===== src/rtl/alu_arbiter_if.sv =====
// Bundle of the two requester channels, the shared ALU hookup and the response
// channels used by alu_arbiter.
interface alu_arbiter_if #(
    parameter int WORD = 64
);
    logic            req0_valid;
    logic            req1_valid;
    logic            req0_ready;
    logic            req1_ready;
    logic [WORD-1:0] req0_a;
    logic [WORD-1:0] req0_b;
    logic [WORD-1:0] req1_a;
    logic [WORD-1:0] req1_b;
    logic [3:0]      req0_ctrl;
    logic [3:0]      req1_ctrl;
    logic            req0_set_flags;
    logic            req1_set_flags;

    logic [WORD-1:0] alu_a;
    logic [WORD-1:0] alu_b;
    logic [3:0]      alu_control;
    logic [WORD-1:0] alu_result;
    logic            alu_zero;
    logic            alu_negative;
    logic            alu_carry;
    logic            alu_overflow;

    logic            rsp0_valid;
    logic            rsp1_valid;
    logic            rsp0_ready;
    logic            rsp1_ready;
    logic [WORD-1:0] rsp_result;
    logic [3:0]      rsp_nzcv;
    logic [3:0]      flags;

    modport slave (
        input  req0_valid, req1_valid, req0_a, req0_b, req1_a, req1_b,
               req0_ctrl, req1_ctrl, req0_set_flags, req1_set_flags,
               alu_result, alu_zero, alu_negative, alu_carry, alu_overflow,
               rsp0_ready, rsp1_ready,
        output req0_ready, req1_ready, alu_a, alu_b, alu_control,
               rsp0_valid, rsp1_valid, rsp_result, rsp_nzcv, flags
    );

    modport master (
        output req0_valid, req1_valid, req0_a, req0_b, req1_a, req1_b,
               req0_ctrl, req1_ctrl, req0_set_flags, req1_set_flags,
               alu_result, alu_zero, alu_negative, alu_carry, alu_overflow,
               rsp0_ready, rsp1_ready,
        input  req0_ready, req1_ready, alu_a, alu_b, alu_control,
               rsp0_valid, rsp1_valid, rsp_result, rsp_nzcv, flags
    );
endinterface


===== src/rtl/alu_arbiter.sv =====
// Round-robin share of one ALU between two requesters: issue register -> ALU -> one-entry
// response buffer. Define ALU_ARB_FLAGS_EN to build the NZCV flag register and rsp_nzcv.
module alu_arbiter #(
    parameter int WORD = 64
) (
    input  logic          clk,
    input  logic          reset,
    alu_arbiter_if.slave  bus
);
    logic            iv_reg;
    logic            id_reg;
    logic            sf_reg;
    logic [WORD-1:0] a_reg;
    logic [WORD-1:0] b_reg;
    logic [3:0]      ctrl_reg;

    logic            ov_reg;
    logic            oid_reg;
    logic [WORD-1:0] result_reg;
    logic            last_reg;

    logic            any_valid;
    logic            grant;
    logic            adv;
    logic            acc;
    logic            hs;
    logic [3:0]      nzcv_in;

    always_comb begin
        any_valid = bus.req0_valid | bus.req1_valid;
        // Requester 1 wins when alone, or on a tie when requester 0 went last.
        grant     = bus.req1_valid & (~bus.req0_valid | ~last_reg);
        adv       = ~ov_reg | (oid_reg ? bus.rsp1_ready : bus.rsp0_ready);
        acc       = ~iv_reg | adv;
        hs        = acc & any_valid;
        // Anything other than a clean 1 on carry/overflow is recorded as 0.
        nzcv_in   = {bus.alu_negative, bus.alu_zero,
                     bus.alu_carry === 1'b1, bus.alu_overflow === 1'b1};
    end

    assign bus.req0_ready  = acc & ~grant;
    assign bus.req1_ready  = acc & grant;
    assign bus.alu_a       = a_reg;
    assign bus.alu_b       = b_reg;
    assign bus.alu_control = ctrl_reg;
    assign bus.rsp0_valid  = ov_reg & ~oid_reg;
    assign bus.rsp1_valid  = ov_reg & oid_reg;
    assign bus.rsp_result  = result_reg;

    always_ff @(posedge clk) begin
        if (reset) begin
            iv_reg   <= 1'b0;
            id_reg   <= 1'b0;
            sf_reg   <= 1'b0;
            a_reg    <= '0;
            b_reg    <= '0;
            ctrl_reg <= '0;
            last_reg <= 1'b1;
        end else if (acc) begin
            iv_reg <= hs;
            if (hs) begin
                id_reg   <= grant;
                last_reg <= grant;
                a_reg    <= grant ? bus.req1_a : bus.req0_a;
                b_reg    <= grant ? bus.req1_b : bus.req0_b;
                ctrl_reg <= grant ? bus.req1_ctrl : bus.req0_ctrl;
                sf_reg   <= grant ? bus.req1_set_flags : bus.req0_set_flags;
            end
        end
    end

    always_ff @(posedge clk) begin
        if (reset) begin
            ov_reg     <= 1'b0;
            oid_reg    <= 1'b0;
            result_reg <= '0;
        end else if (adv) begin
            ov_reg <= iv_reg;
            if (iv_reg) begin
                oid_reg    <= id_reg;
                result_reg <= bus.alu_result;
            end
        end
    end

`ifdef ALU_ARB_FLAGS_EN
    logic [3:0] nzcv_reg;
    logic [3:0] flags_reg;

    always_ff @(posedge clk) begin
        if (reset) begin
            nzcv_reg  <= '0;
            flags_reg <= '0;
        end else if (adv & iv_reg) begin
            nzcv_reg <= nzcv_in;
            if (sf_reg) begin
                flags_reg <= nzcv_in;
            end
        end
    end

    assign bus.rsp_nzcv = nzcv_reg;
    assign bus.flags    = flags_reg;
`else
    logic unused_flag_inputs;
    assign unused_flag_inputs = &{1'b0, sf_reg, nzcv_in};

    assign bus.rsp_nzcv = '0;
    assign bus.flags    = '0;
`endif
endmodule


===== src/flat_wrapper.sv =====
// flat-port wrapper written by rule: the top's interface ports become plain ports
module alu_arbiter_flat 
#(
    parameter int WORD = 64
)
  (clk, reset, bus_req0_valid, bus_req1_valid, bus_req0_a, bus_req0_b, bus_req1_a, bus_req1_b, bus_req0_ctrl, bus_req1_ctrl, bus_req0_set_flags, bus_req1_set_flags, bus_alu_result, bus_alu_zero, bus_alu_negative, bus_alu_carry, bus_alu_overflow, bus_rsp0_ready, bus_rsp1_ready, bus_req0_ready, bus_req1_ready, bus_alu_a, bus_alu_b, bus_alu_control, bus_rsp0_valid, bus_rsp1_valid, bus_rsp_result, bus_rsp_nzcv, bus_flags);
  alu_arbiter_if #(.WORD(WORD)) bus_i ();
  input  logic clk;
  input  logic reset;
  input wire logic [$bits(bus_i.req0_valid)-1:0] bus_req0_valid;
  input wire logic [$bits(bus_i.req1_valid)-1:0] bus_req1_valid;
  input wire logic [$bits(bus_i.req0_a)-1:0] bus_req0_a;
  input wire logic [$bits(bus_i.req0_b)-1:0] bus_req0_b;
  input wire logic [$bits(bus_i.req1_a)-1:0] bus_req1_a;
  input wire logic [$bits(bus_i.req1_b)-1:0] bus_req1_b;
  input wire logic [$bits(bus_i.req0_ctrl)-1:0] bus_req0_ctrl;
  input wire logic [$bits(bus_i.req1_ctrl)-1:0] bus_req1_ctrl;
  input wire logic [$bits(bus_i.req0_set_flags)-1:0] bus_req0_set_flags;
  input wire logic [$bits(bus_i.req1_set_flags)-1:0] bus_req1_set_flags;
  input wire logic [$bits(bus_i.alu_result)-1:0] bus_alu_result;
  input wire logic [$bits(bus_i.alu_zero)-1:0] bus_alu_zero;
  input wire logic [$bits(bus_i.alu_negative)-1:0] bus_alu_negative;
  input wire logic [$bits(bus_i.alu_carry)-1:0] bus_alu_carry;
  input wire logic [$bits(bus_i.alu_overflow)-1:0] bus_alu_overflow;
  input wire logic [$bits(bus_i.rsp0_ready)-1:0] bus_rsp0_ready;
  input wire logic [$bits(bus_i.rsp1_ready)-1:0] bus_rsp1_ready;
  output wire logic [$bits(bus_i.req0_ready)-1:0] bus_req0_ready;
  output wire logic [$bits(bus_i.req1_ready)-1:0] bus_req1_ready;
  output wire logic [$bits(bus_i.alu_a)-1:0] bus_alu_a;
  output wire logic [$bits(bus_i.alu_b)-1:0] bus_alu_b;
  output wire logic [$bits(bus_i.alu_control)-1:0] bus_alu_control;
  output wire logic [$bits(bus_i.rsp0_valid)-1:0] bus_rsp0_valid;
  output wire logic [$bits(bus_i.rsp1_valid)-1:0] bus_rsp1_valid;
  output wire logic [$bits(bus_i.rsp_result)-1:0] bus_rsp_result;
  output wire logic [$bits(bus_i.rsp_nzcv)-1:0] bus_rsp_nzcv;
  output wire logic [$bits(bus_i.flags)-1:0] bus_flags;
  assign bus_i.req0_valid = bus_req0_valid;
  assign bus_i.req1_valid = bus_req1_valid;
  assign bus_i.req0_a = bus_req0_a;
  assign bus_i.req0_b = bus_req0_b;
  assign bus_i.req1_a = bus_req1_a;
  assign bus_i.req1_b = bus_req1_b;
  assign bus_i.req0_ctrl = bus_req0_ctrl;
  assign bus_i.req1_ctrl = bus_req1_ctrl;
  assign bus_i.req0_set_flags = bus_req0_set_flags;
  assign bus_i.req1_set_flags = bus_req1_set_flags;
  assign bus_i.alu_result = bus_alu_result;
  assign bus_i.alu_zero = bus_alu_zero;
  assign bus_i.alu_negative = bus_alu_negative;
  assign bus_i.alu_carry = bus_alu_carry;
  assign bus_i.alu_overflow = bus_alu_overflow;
  assign bus_i.rsp0_ready = bus_rsp0_ready;
  assign bus_i.rsp1_ready = bus_rsp1_ready;
  assign bus_req0_ready = bus_i.req0_ready;
  assign bus_req1_ready = bus_i.req1_ready;
  assign bus_alu_a = bus_i.alu_a;
  assign bus_alu_b = bus_i.alu_b;
  assign bus_alu_control = bus_i.alu_control;
  assign bus_rsp0_valid = bus_i.rsp0_valid;
  assign bus_rsp1_valid = bus_i.rsp1_valid;
  assign bus_rsp_result = bus_i.rsp_result;
  assign bus_rsp_nzcv = bus_i.rsp_nzcv;
  assign bus_flags = bus_i.flags;
  alu_arbiter #(.WORD(WORD)) u_core (.clk(clk), .reset(reset), .bus(bus_i));
endmodule

===== config.mk =====
export PLATFORM = ihp-sg13g2
export DESIGN_NAME = alu_arbiter_flat
export DESIGN_NICKNAME = d
export VERILOG_FILES = /design/src/rtl/alu_arbiter_if.sv /design/src/rtl/alu_arbiter.sv /design/src/flat_wrapper.sv
export SDC_FILE = /design/constraint.sdc
export NUM_CORES = 1
export LEC_CHECK = 0
export CAP_MARGIN = 20
export CORE_ASPECT_RATIO = 1.1
export CORE_UTILIZATION = 42
export DETAILED_ROUTE_END_ITERATION = 10
export DONT_BUFFER_PORTS = 1
export PLACE_DENSITY = 0.6
export RECOVER_POWER = 25
export SETUP_SLACK_MARGIN = 0.02
export SLEW_MARGIN = 20
export SYNTH_ARGS = -nofsm -noshare
export SYNTH_HDL_FRONTEND = slang
export SYNTH_SLANG_ARGS = --single-unit

===== constraint.sdc =====
create_clock -name clk -period 2.51 [get_ports clk]
set_input_delay 0.251 -clock clk [delete_from_list [all_inputs] [get_ports clk]]
set_output_delay 0.251 -clock clk [all_outputs]
set_load 0.01 [all_outputs]

After elaboration in Yosys (flattened, before gate mapping)
Cells that the tools add are included.
{ "totals": {"reg_bits": 201, "in_bits": 340, "output_inout_bits": 208, "word_cells": 31} }
{ "op_classes": {"mux": 4, "n_bitwise": 16, "reduce_logical": 2} }
{ "op_table": {"columns": ["operator", "count"], "rows": [
  ["2-to-1 mux 64 bit", 2],
  ["AND 1 bit", 6],
  ["NOT 1 bit", 6],
  ["2-to-1 mux 4 bit", 1],
  ["OR 1 bit", 4],
  ["AND reduction 2 bit", 2],
  ["2-to-1 mux 1 bit", 1]
]} }

Longest topological paths before layout
Gate-level depths: netlist (run 1).
{ "logic_depth": {"word_depth": 5, "depth_mapped": 7, "mapped_depth_nobuf": 4} }

Least setup slack after synthesis (run 1)
No wires, ideal clock.
{ "synth_path": {"kind": "reg-to-output", "start": "reg u_core.oid_reg", "end": "out bus_req1_ready", "t_arrival_ns": 0.881, "required_time_ns": 2.259, "path_slack_ns": 1.378, "path_stages_with_launch": 8, "n_path_buf": 3, "path_cell_list": "dfrbpq_1 -> mux2_2 -> or2_2 -> buf_8 -> buf_8 -> buf_4 -> nand2_1 -> inv_1"} }
{ "synth_between": {"elab_chain_len": 4} }
{ "synth_rtl": {"columns": ["element", "line", "rtl"], "rows": [
  ["start, declared", "alu_arbiter.sv:18", "logic oid_reg;"],
  ["start signal, assigned", "alu_arbiter.sv:80", "oid_reg <= id_reg;"],
  ["2-to-1 mux 1 bit", "alu_arbiter.sv:33", "adv = ~ov_reg | (oid_reg ? bus.rsp1_ready : bus.rsp0_ready);"],
  ["OR 1 bit", "alu_arbiter.sv:33", null],
  ["OR 1 bit", "alu_arbiter.sv:34", "acc = ~iv_reg | adv;"],
  ["AND 1 bit", "alu_arbiter.sv:42", "assign bus.req1_ready = acc & grant;"],
  ["end, declared", "flat_wrapper.sv:28", "output wire logic [$bits(bus_i.req1_ready)-1:0] bus_req1_ready;"]
]} }
No other way between the ends.

Final worst setup path (run 1)
{ "layout_path": {"start": "reg u_core.last_reg", "end": "reg u_core.b_reg[11], in the netlist u_core.bus.alu_b[11]"} }
{ "layout_between": {"elab_chain_len": 4} }
{ "layout_rtl": {"columns": ["element", "line", "rtl"], "rows": [
  ["start, declared", "alu_arbiter.sv:20", "logic last_reg;"],
  ["start signal, assigned", "alu_arbiter.sv:63", "last_reg <= grant;"],
  ["NOT 1 bit", "alu_arbiter.sv:32", "grant = bus.req1_valid & (~bus.req0_valid | ~last_reg);"],
  ["OR 1 bit", "alu_arbiter.sv:32", null],
  ["AND 1 bit", "alu_arbiter.sv:32", null],
  ["2-to-1 mux 64 bit", "alu_arbiter.sv:65", "b_reg <= grant ? bus.req1_b : bus.req0_b;"],
  ["end signal, assigned", "alu_arbiter.sv:65", null],
  ["end, declared", "alu_arbiter.sv:14", "logic [WORD-1:0] b_reg;"]
]} }
No other way between the ends.
A chain may end at the register's enable or synchronous reset.

==> qor.yml, run 1 <==
synth_area_mm2: 0.0198
place.port_buffers: 0
dr_total_vias: 7256
cp_max_fo: 8
n_antenna_cell: 0
drv_cap: 0
outcome: "finished, final reports clean"
synth_cell_types: 25
ant_nets: 0
drt-metal2-wl_um: 23600
postCtsHoldBufs: 0
ys.flop_type: "dfrbpq_1"
drtIter0Drc: 313
clkPwrFrac: 0.334
cp_cell_sequence: "nand2_1 > nand2_1 > buf_8 > buf_16 > buf_16 > buf_8 > buf_2 > buf_1 > buf_1 > mux2_1 > a21o_1"
finalClockSkew_ns: 0.00791
cp-start-kind: "flop"
n_fill_cell: 2648
p_leak_uw: 1.60
metal4_length_um: 348
clkTransAtPathRegs_ns: 0.03
rsz0062_at_grt: "false"
cts_max_path_buffers: 3
pre_cts_ws_ns: 0.551
antenna_found_initial: 0
yosysSeqAreaShare: 0.498
cts_max_level: 2
cp-end-kind: "flop"
p_switching_uw: 1400
viasPerCell: 5.88
power.internal_uw: 6850
cts_buffers: 31
drv_slew: 0
drive_gt1_frac: 0.0924
pin_count: 548
grt_first_pass_wirelength_um: 65000
seqPwrFrac: 0.582
ctsResizeCount: 0
cts_setup_buffers: 0
areaGrowthSynthToFinish_pct: 13.5
fin_crit_sh: 0.741
dieArea_mm2: 0.0635
p_comb_frac: 0.084
max_slew_margin: 0.758
netlist_instances: 986
slowest_stage: "buf_1"
clock-root-buffer: "buf_8"
avgSynthCellArea_um2: 20.1
synth_seq_cells: 201
drt-total-wl_um: 46100
route.metal3.wl_um: 22100
cts_tree: "built"
wl_per_cell_um: 37.4
grt.overflow.total: 0
gp_congestion: 0.604
synth_warnings: 1
grt_pass1_vias: 7782
fmax_mhz: 538
die_h_um: 263
max_stage_delay_ns: 0.24
numClockSinks: 201
drc_errors: 0
worst_slack_ns: 0.650
swShare: 0.169
drv_fanout: 0
tap_cells: 0
utilization: 0.488
worst_slew_pin_slew_ns: 0.606
max-vdd-ir-drop_uv: 3870
clk_latency_ns: 0.30
critPathKind: "flop to flop"
min_period_ns: 1.86
grt_max_degree: 203
grt.total_usage: 0.0910
core-area_mm2: 0.0460
tns_ns: 0
min_path_type: "input pin to flop"
nets: 1572
num_rows: 59
power.density_mw_per_mm2: 368
die_w_um: 242
hold_viol_final: 0
setup_viol: 0
cp.required_ns: 2.69
drtPass1Iterations: 4
start_util: 0.430
hpwlAfterDp_um: 37200
critPathArrivalTime_ns: 2.04
==> placed cells by master (no fill, tap or decap) <==
cell,count
dfrbpq_1,201
tiehi,201
mux2_1,193
a21oi_1,135
a21o_1,134
nand2b_1,132
buf_1,83
nor2b_2,50
buf_16,31
nor2b_1,15
buf_8,12
buf_2,11
tielo,8
mux2_2,5
inv_1,4
nor2_1,4
nand2_1,4
and2_1,2
o21ai_1,2
buf_4,2
nor2_2,1
or2_2,1
nor3_2,1
or2_1,1
nand3_1,1
==> cell usage after synthesis (4+ instances only) <==
cell type / instances / area [µm²]
nor2b_1: 15 / 136
nand2_1: 4 / 29.0
mux2_1: 192 / 3480
mux2_2: 6 / 120
buf_4: 6 / 87.1
buf_1: 44 / 319
nor2b_2: 50 / 635
dfrbpq_1: 201 / 9850
buf_2: 30 / 272
a21oi_1: 135 / 1220
buf_16: 6 / 272
nor2_1: 4 / 29.0
nand2b_1: 132 / 1200
a21o_1: 134 / 1700
buf_8: 13 / 307
==> through the flow <==
step | total power [µW] | hold WS [ns] | instance area, µm² | cells
floorplan | 5400 | 0.273 | 21300 | 1193
global placement | 5530 | 0.297 | 21000 | 1196
detailed placement | 5540 | 0.293 | 21000 | 1198
CTS | 8310 | 0.116 | 22400 | 1233
global route | 8510 | 0.112 | 22500 | 1234
finish | 8250 | 0.0850 | 22500 | 1234
==> worst max-delay path, delay by kind of cell, from the launching register on <==
| kind | cells | cell delay [ns] |
|---|---|---|
| buffers and inverters | 7 | 0.92 |
| AND/OR/NAND/NOR | 2 | 0.28 |
| multiplexers | 1 | 0.23 |
| flip-flops | 1 | 0.19 |
| AO/OA/AOI/OAI | 1 | 0.12 |
==> path summary, 6_finish.rpt <==
| check | endpoint | start | depth (start not counted) | slack, ns |
|---|---|---|---|---|
| hold reg to reg | u_core.ov_reg$_SDFFE_PP0P_ | u_core.iv_reg$_SDFFE_PP0P_ | 2 | 0.30 |
| setup reg to reg | u_core.bus.alu_b[11]$_SDFFE_PP0P_ | u_core.last_reg$_SDFFE_PP1P_ | 11 | 0.65 |
| setup / recovery | u_core.bus.alu_b[11]$_SDFFE_PP0P_ | u_core.last_reg$_SDFFE_PP1P_ | 11 | 0.65 |
| hold / removal | u_core.bus.rsp_result[32]$_SDFFE_PP0P_ | reset | 1 | 0.08 |
==> kinds of logic (layout without fill, tap and decap cells) <==
logic type             count (synthesis)  count (layout)  share of synthesized area
AO/OA/AOI/OAI                        271             271                      0.149
multiplexers                         198             198                      0.182
other                                  2             209                   0.000734
AND/OR/NAND/NOR                      212             212                      0.106
buffers and inverters                102             143                     0.0644
flip-flops                           201             201                      0.498
==> per-layer routing <==
metal / share of wire / GRT usage
Metal2: 0.51 / 0.212
Metal3: 0.48 / 0.157
Metal4: 0.0075 / 0.000273
Metal5: 0.00015 / 0
==> power by group through the flow <==
stage	Combinational [µW]	Clock [µW]	Sequential, µW
floorplan	638	0	4760
global placement	683	0	4850
detailed placement	689	0	4850
CTS	694	2800	4820
global route	765	2920	4830
finish	693	2750	4810
==> cell type report <==
type | instances | area, µm² | share of cell area
clock buffers | 34 | 1430 | 0.0638
clock inverters | 1 | 5.44 | 0.000242
inverters | 3 | 16.3 | 0.000727
multi-input cells | 681 | 8650 | 0.385
flip-flops and latches | 201 | 9850 | 0.439
tie cells | 209 | 1520 | 0.0676
repair buffers | 105 | 987 | 0.0440
Power figures use the tool's default switching activity.
==> run 2: changes to the inputs <==
==> constraint.sdc (replaced) <==
create_clock -name clk -period 1.9 [get_ports clk]
set_input_delay 0.19 -clock clk [delete_from_list [all_inputs] [get_ports clk]]
set_output_delay 0.19 -clock clk [all_outputs]
set_load 0.01 [all_outputs]
==> qor.yml, run 2 (synthesized netlist as in run 1, its figures left out) <==
outcome: "finished, final reports clean"
dieArea_mm2: 0.0635  # unchanged
clock-root-buffer: "buf_8"
grt_first_pass_wirelength_um: 65500  # +0.90%
grt_max_degree: 203  # unchanged
antenna_found_initial: 0  # unchanged
drive_gt1_frac: 0.0916  # -0.000736
grt.total_usage: 0.0921  # +0.00104
gr-usage-metal3: 0.159  # +0.00183
viasPerCell: 5.93  # +0.85%
pin_count: 548  # unchanged
die_w_um: 242  # unchanged
min_period_ns: 1.58  # -0.280 ns
worst_slack_ns: 0.320  # -0.330 ns
cp_max_fo: 8  # unchanged
cp-start-kind: "flop"
numClockSinks: 201  # unchanged
cts_tree: "built"
power.density_mw_per_mm2: 487  # +32%
nets: 1571  # -0.064%
dr_total_vias: 7312  # +0.77%
tns_ns: 0  # unchanged
finalPower_uw: 10900  # +32%
metal2_usage: 0.215  # +0.00266
max-vdd-ir-drop_uv: 6050  # +57%
grt_busiest_layer: "Metal2"
clkTransAtPathRegs_ns: 0.03  # about the same
fin_crit_sh: 0.832  # +0.0907
p_leak_uw: 1.61  # +0.71%
core-area_mm2: 0.0460  # unchanged
min_path_type: "input pin to flop"
setup_viol: 0  # unchanged
drv_fanout: 0  # unchanged
finalClockSkew_ns: 0.00744  # -0.000474 ns
postCtsHoldBufs: 0  # unchanged
wl_per_cell_um: 37.6  # +0.71%
cts_buffers: 31  # unchanged
gp_congestion: 0.606  # +0.31%
num_rows: 59  # unchanged
hold_viol_final: 0  # unchanged
utilization: 0.486  # -0.00173
cp_cell_sequence: "nand2_1 > nand2_1 > buf_8 > buf_8 > buf_4 > buf_2 > buf_1 > mux2_1 > a21o_1"
pre_cts_ws_ns: 0.301  # -0.251 ns
drv_cap: 0  # unchanged
worst_slew_pin_slew_ns: 0.269  # -0.337 ns
n_antenna_cell: 0  # unchanged
final_cell_mix: "dfrbpq_1 (201), tiehi (201), mux2_1 (193), a21oi_1 (135), a21o_1 (134)"
slowest_stage: "mux2_1"
cp-end-kind: "flop"
drv_slew: 0  # unchanged
drtIter0Drc: 297  # -5.1%
cts_max_path_buffers: 3  # unchanged
cp.required_ns: 2.08  # -0.61 ns
drc_errors: 0  # unchanged
grt.overflow.total: 0  # unchanged
metal4_usage: 0  # -0.000273
cts_setup_buffers: 0  # unchanged
die_h_um: 263  # unchanged
crit_buf_inv: 5  # -2
ant_nets: 0  # unchanged
hpwlAfterDp_um: 37300  # +0.39%
tap_cells: 0  # unchanged
cpLargestDelayFamily: "buffers and inverters"
max_stage_delay_ns: 0.21  # -0.03 ns
max_slew_margin: 0.893  # +0.134
critPathKind: "flop to flop"
start_util: 0.430  # unchanged
rsz0062_at_grt: "false"
place.port_buffers: 0  # unchanged
ctsResizeCount: 0  # unchanged
clk_latency_ns: 0.30  # about the same
cts_max_level: 2  # unchanged
grt_pass1_vias: 7833  # +0.66%
drtPass1Iterations: 4  # unchanged
fmax_mhz: 633  # +18%
drt-total-wl_um: 46400  # +0.63%
areaGrowthSynthToFinish_pct: 13.1
critPathArrivalTime_ns: 1.76  # -0.28 ns
## run 2: cell count changes in the layout (fill, tap and decap cells not counted), sizes merged
cell,before,now
buf,139,138
## run 2: area by class of cell
class	instances	area [µm²]
repair buffers	104	907
clock inverters	1	5.44
fillers	2615	23700
clock buffers	34	1430
inverters	3	16.3
multi-input cells	681	8650
flip-flops and latches	201	9850
tie cells	209	1520
## run 2: routing by layer
metal / wire length, µm / vias to the layer above
Metal3: 22000 / 75
Metal4: 431 / 0
Metal5: 0 / -
Metal2: 24000 / 3398
Metal1: - / 3839
## run 2: path summary, 6_finish.rpt
| kind | from | to | slack [ns] | cells past startpoint |
|---|---|---|---|---|
| worst max-delay path | u_core.last_reg$_SDFFE_PP1P_ | u_core.bus.alu_b[11]$_SDFFE_PP0P_ | 0.32 | 9 |
| worst min-delay path | reset | u_core.bus.rsp_result[52]$_SDFFE_PP0P_ | 0.02 | 1 |
| worst max register to register | u_core.last_reg$_SDFFE_PP1P_ | u_core.bus.alu_b[11]$_SDFFE_PP0P_ | 0.32 | 9 |
| worst min register to register | u_core.iv_reg$_SDFFE_PP0P_ | u_core.ov_reg$_SDFFE_PP0P_ | 0.30 | 2 |
## run 2: where the power goes
group          total (µW)  internal (µW)  switching, µW
Sequential           6350           6110            244
Clock                3640           2400           1240
Combinational         901            537            363
Total               10900           9040           1850
## run 2: per-stage QoR
| step | hold slack, ns | instances | instance area [µm²] |
|---|---|---|---|
| detailed placement | 0.298 | 1198 | 20900 |
| finish | 0.0202 | 1233 | 22400 |
| global placement | 0.297 | 1198 | 20900 |
| global route | 0.0451 | 1233 | 22400 |
| CTS | 0.0516 | 1233 | 22400 |
| floorplan | 0.273 | 1193 | 21300 |
==> run 3: changes to the inputs <==
==> constraint.sdc (replaced) <==
create_clock -name clk -period 1.6 [get_ports clk]
set_input_delay 0.16 -clock clk [delete_from_list [all_inputs] [get_ports clk]]
set_output_delay 0.16 -clock clk [all_outputs]
set_load 0.01 [all_outputs]
==> qor.yml, run 3 (synthesized netlist as in run 1, its figures left out) <==
route.metal3.wl_um: 22100  # +0.52%
ant_nets: 0  # unchanged
cp.required_ns: 1.78  # -0.30 ns
finalClockSkew_ns: 0.00442  # -0.00301 ns
drt-metal2-wl_um: 23600  # -1.4%
start_util: 0.430  # unchanged
cts_max_level: 2  # unchanged
die_h_um: 263  # unchanged
outcome: "finished, final reports clean"
r2r_start: "u_core.oid_reg$_SDFFE_PP0P_"
cts_buffers: 31  # unchanged
wl_per_cell_um: 37.1  # -1.4%
drtPass1Iterations: 6  # +2
gp_congestion: 0.608  # +0.43%
drv_cap: 0  # unchanged
finalNonFillerCells: 1250  # +1.4%
min_path_type: "input pin to flop"
drt-total-wl_um: 46400  # about the same
clock-root-buffer: "buf_8"
power.density_mw_per_mm2: 574  # +18%
clk_latency_ns: 0.30  # about the same
drive_gt1_frac: 0.0960  # +0.00435
tap_cells: 0  # unchanged
critPathKind: "flop to flop"
grt.total_usage: 0.0920  # -0.000106
pin_count: 548  # unchanged
whs_ns: 0.00400  # -0.0162 ns
cts_tree: "built"
num_rows: 59  # unchanged
fin_crit_sh: 0.910  # +0.0779
utilization: 0.491  # +0.00465
fmax_mhz: 687  # +8.6%
grt.overflow.total: 0  # unchanged
drv_fanout: 0  # unchanged
n_fill_cell: 2608  # -0.27%
p_leak_uw: 1.60  # -0.74%
min_from: "reset"
whs_path_depth: 1  # unchanged
dr_total_vias: 7359  # +0.64%
whs_endpoint: "u_core.bus.rsp_result[39]$_SDFFE_PP0P_"
place.port_buffers: 0  # unchanged
die_w_um: 242  # unchanged
antenna_found_initial: 0  # unchanged
setup_viol: 0  # unchanged
max-vdd-ir-drop_uv: 5810  # -4.1%
dieArea_mm2: 0.0635  # unchanged
cts_max_path_buffers: 3  # unchanged
viasPerCell: 5.89  # -0.73%
nets: 1588  # +1.1%
cp-end-kind: "flop"
r2r_slack_ns: 0.14  # -0.18 ns
drtIter0Drc: 351  # +18%
max_slew_margin: 0.912  # +0.0193
final_cell_mix: "dfrbpq_1 (201), tiehi (201), mux2_1 (192), a21oi_1 (135), a21o_1 (134)"
worst_slew_pin_slew_ns: 0.220  # -0.0485 ns
core-area_mm2: 0.0460  # unchanged
numClockSinks: 201  # unchanged
min_period_ns: 1.46  # -0.125 ns
cp-start-kind: "flop"
grt_max_degree: 203  # unchanged
r2r_end: "u_core.bus.rsp_result[6]$_SDFFE_PP0P_"
cp_max_fo: 8  # unchanged
n_antenna_cell: 0  # unchanged
areaGrowthSynthToFinish_pct: 14.2
grt_pass1_vias: 7852  # +0.24%
reg2reg_depth: 8  # -1
hpwlAfterDp_um: 37800  # +1.3%
drv_slew: 0  # unchanged
rsz0062_at_grt: "true"
metal4_length_um: 632  # +47%
grt_first_pass_wirelength_um: 65600  # +0.12%
clkTransAtPathRegs_ns: 0.03  # about the same
postCtsHoldBufs: 0  # unchanged
dp_cells: 1215  # +1.4%
hold_viol_final: 0  # unchanged
critPathArrivalTime_ns: 1.64  # -0.12 ns
drc_errors: 0  # unchanged
-- run 3: cell count changes in the layout (fill, tap and decap cells not counted) --
cell,before,now
buf_2,10,14
mux2_1,193,192
buf_1,83,94
buf_8,11,15
mux2_2,5,6
buf_4,5,2
buf_16,29,30
-- run 3: repair_timing --
action                                 CTS  global route
endpoints found under the hold margin    0             0
setup buffers                            0             0
resized for setup                        4             1
setup endpoints to repair               19             8
pin swaps                                0             0
-- run 3: worst max-delay path: stages, from the launching register on --
cell and delay [ns]:
dfrbpq_1 0.22, mux2_2 0.23, o21ai_1 0.14, buf_8 0.13
buf_8 0.07, buf_2 0.13, buf_2 0.15, mux2_1 0.18
nor2b_2 0.08
-- run 3: worst max path at each step --
stage / end / cells past startpoint / from
after floorplan: u_core.oid_reg$_SDFFE_PP0P_ / 7 / u_core.oid_reg$_SDFFE_PP0P_
after global placement: u_core.bus.alu_a[63]$_SDFFE_PP0P_ / 7 / u_core.last_reg$_SDFFE_PP1P_
after detailed placement: u_core.bus.rsp_result[13]$_SDFFE_PP0P_ / 8 / u_core.oid_reg$_SDFFE_PP0P_
after CTS: bus_req1_ready / 5 / u_core.oid_reg$_SDFFE_PP0P_
after global routing: u_core.bus.rsp_result[14]$_SDFFE_PP0P_ / 8 / u_core.oid_reg$_SDFFE_PP0P_
final: u_core.bus.rsp_result[6]$_SDFFE_PP0P_ / 8 / u_core.oid_reg$_SDFFE_PP0P_
-- run 3: routing by layer --
| metal | GRT usage | part of all wire |
|---|---|---|
| Metal2 | 0.214 | 0.51 |
| Metal3 | 0.158 | 0.48 |
| Metal4 | 0 | 0.014 |
| Metal5 | 0 | 0.00015 |
-- run 3: power by group --
group	internal, µW	switching [µW]
clock	2850	1480
sequential	7250	288
combinational	660	435
total	10800	2210
-- run 3: cell type report --
cell class                      instances  area (µm²)  area share
Multi-Input combinational cell        681        8650       0.383
Clock buffer                           34        1430      0.0635
Timing Repair Buffer                  121        1120      0.0496
Clock inverter                          1        5.44    0.000241
Tie cell                              209        1520      0.0672
Sequential cell                       201        9850       0.436
Inverter                                3        16.3    0.000723
-- run 3: metrics by stage --
stage | setup slack (ns) | cell area [µm²] | setup TNS, ns | total power [µW]
4_1_cts | 0.0812 | 22600 | 0 | 13000
3_3_place_gp | 0.167 | 21100 | 0 | 8680
3_5_place_dp | -0.0149 | 21100 | -0.0337 | 8700
5_1_grt | 0.00139 | 22600 | 0 | 13400
6_report | 0.144 | 22600 | 0 | 13000
2_1_floorplan | 0.477 | 21300 | 0 | 8470
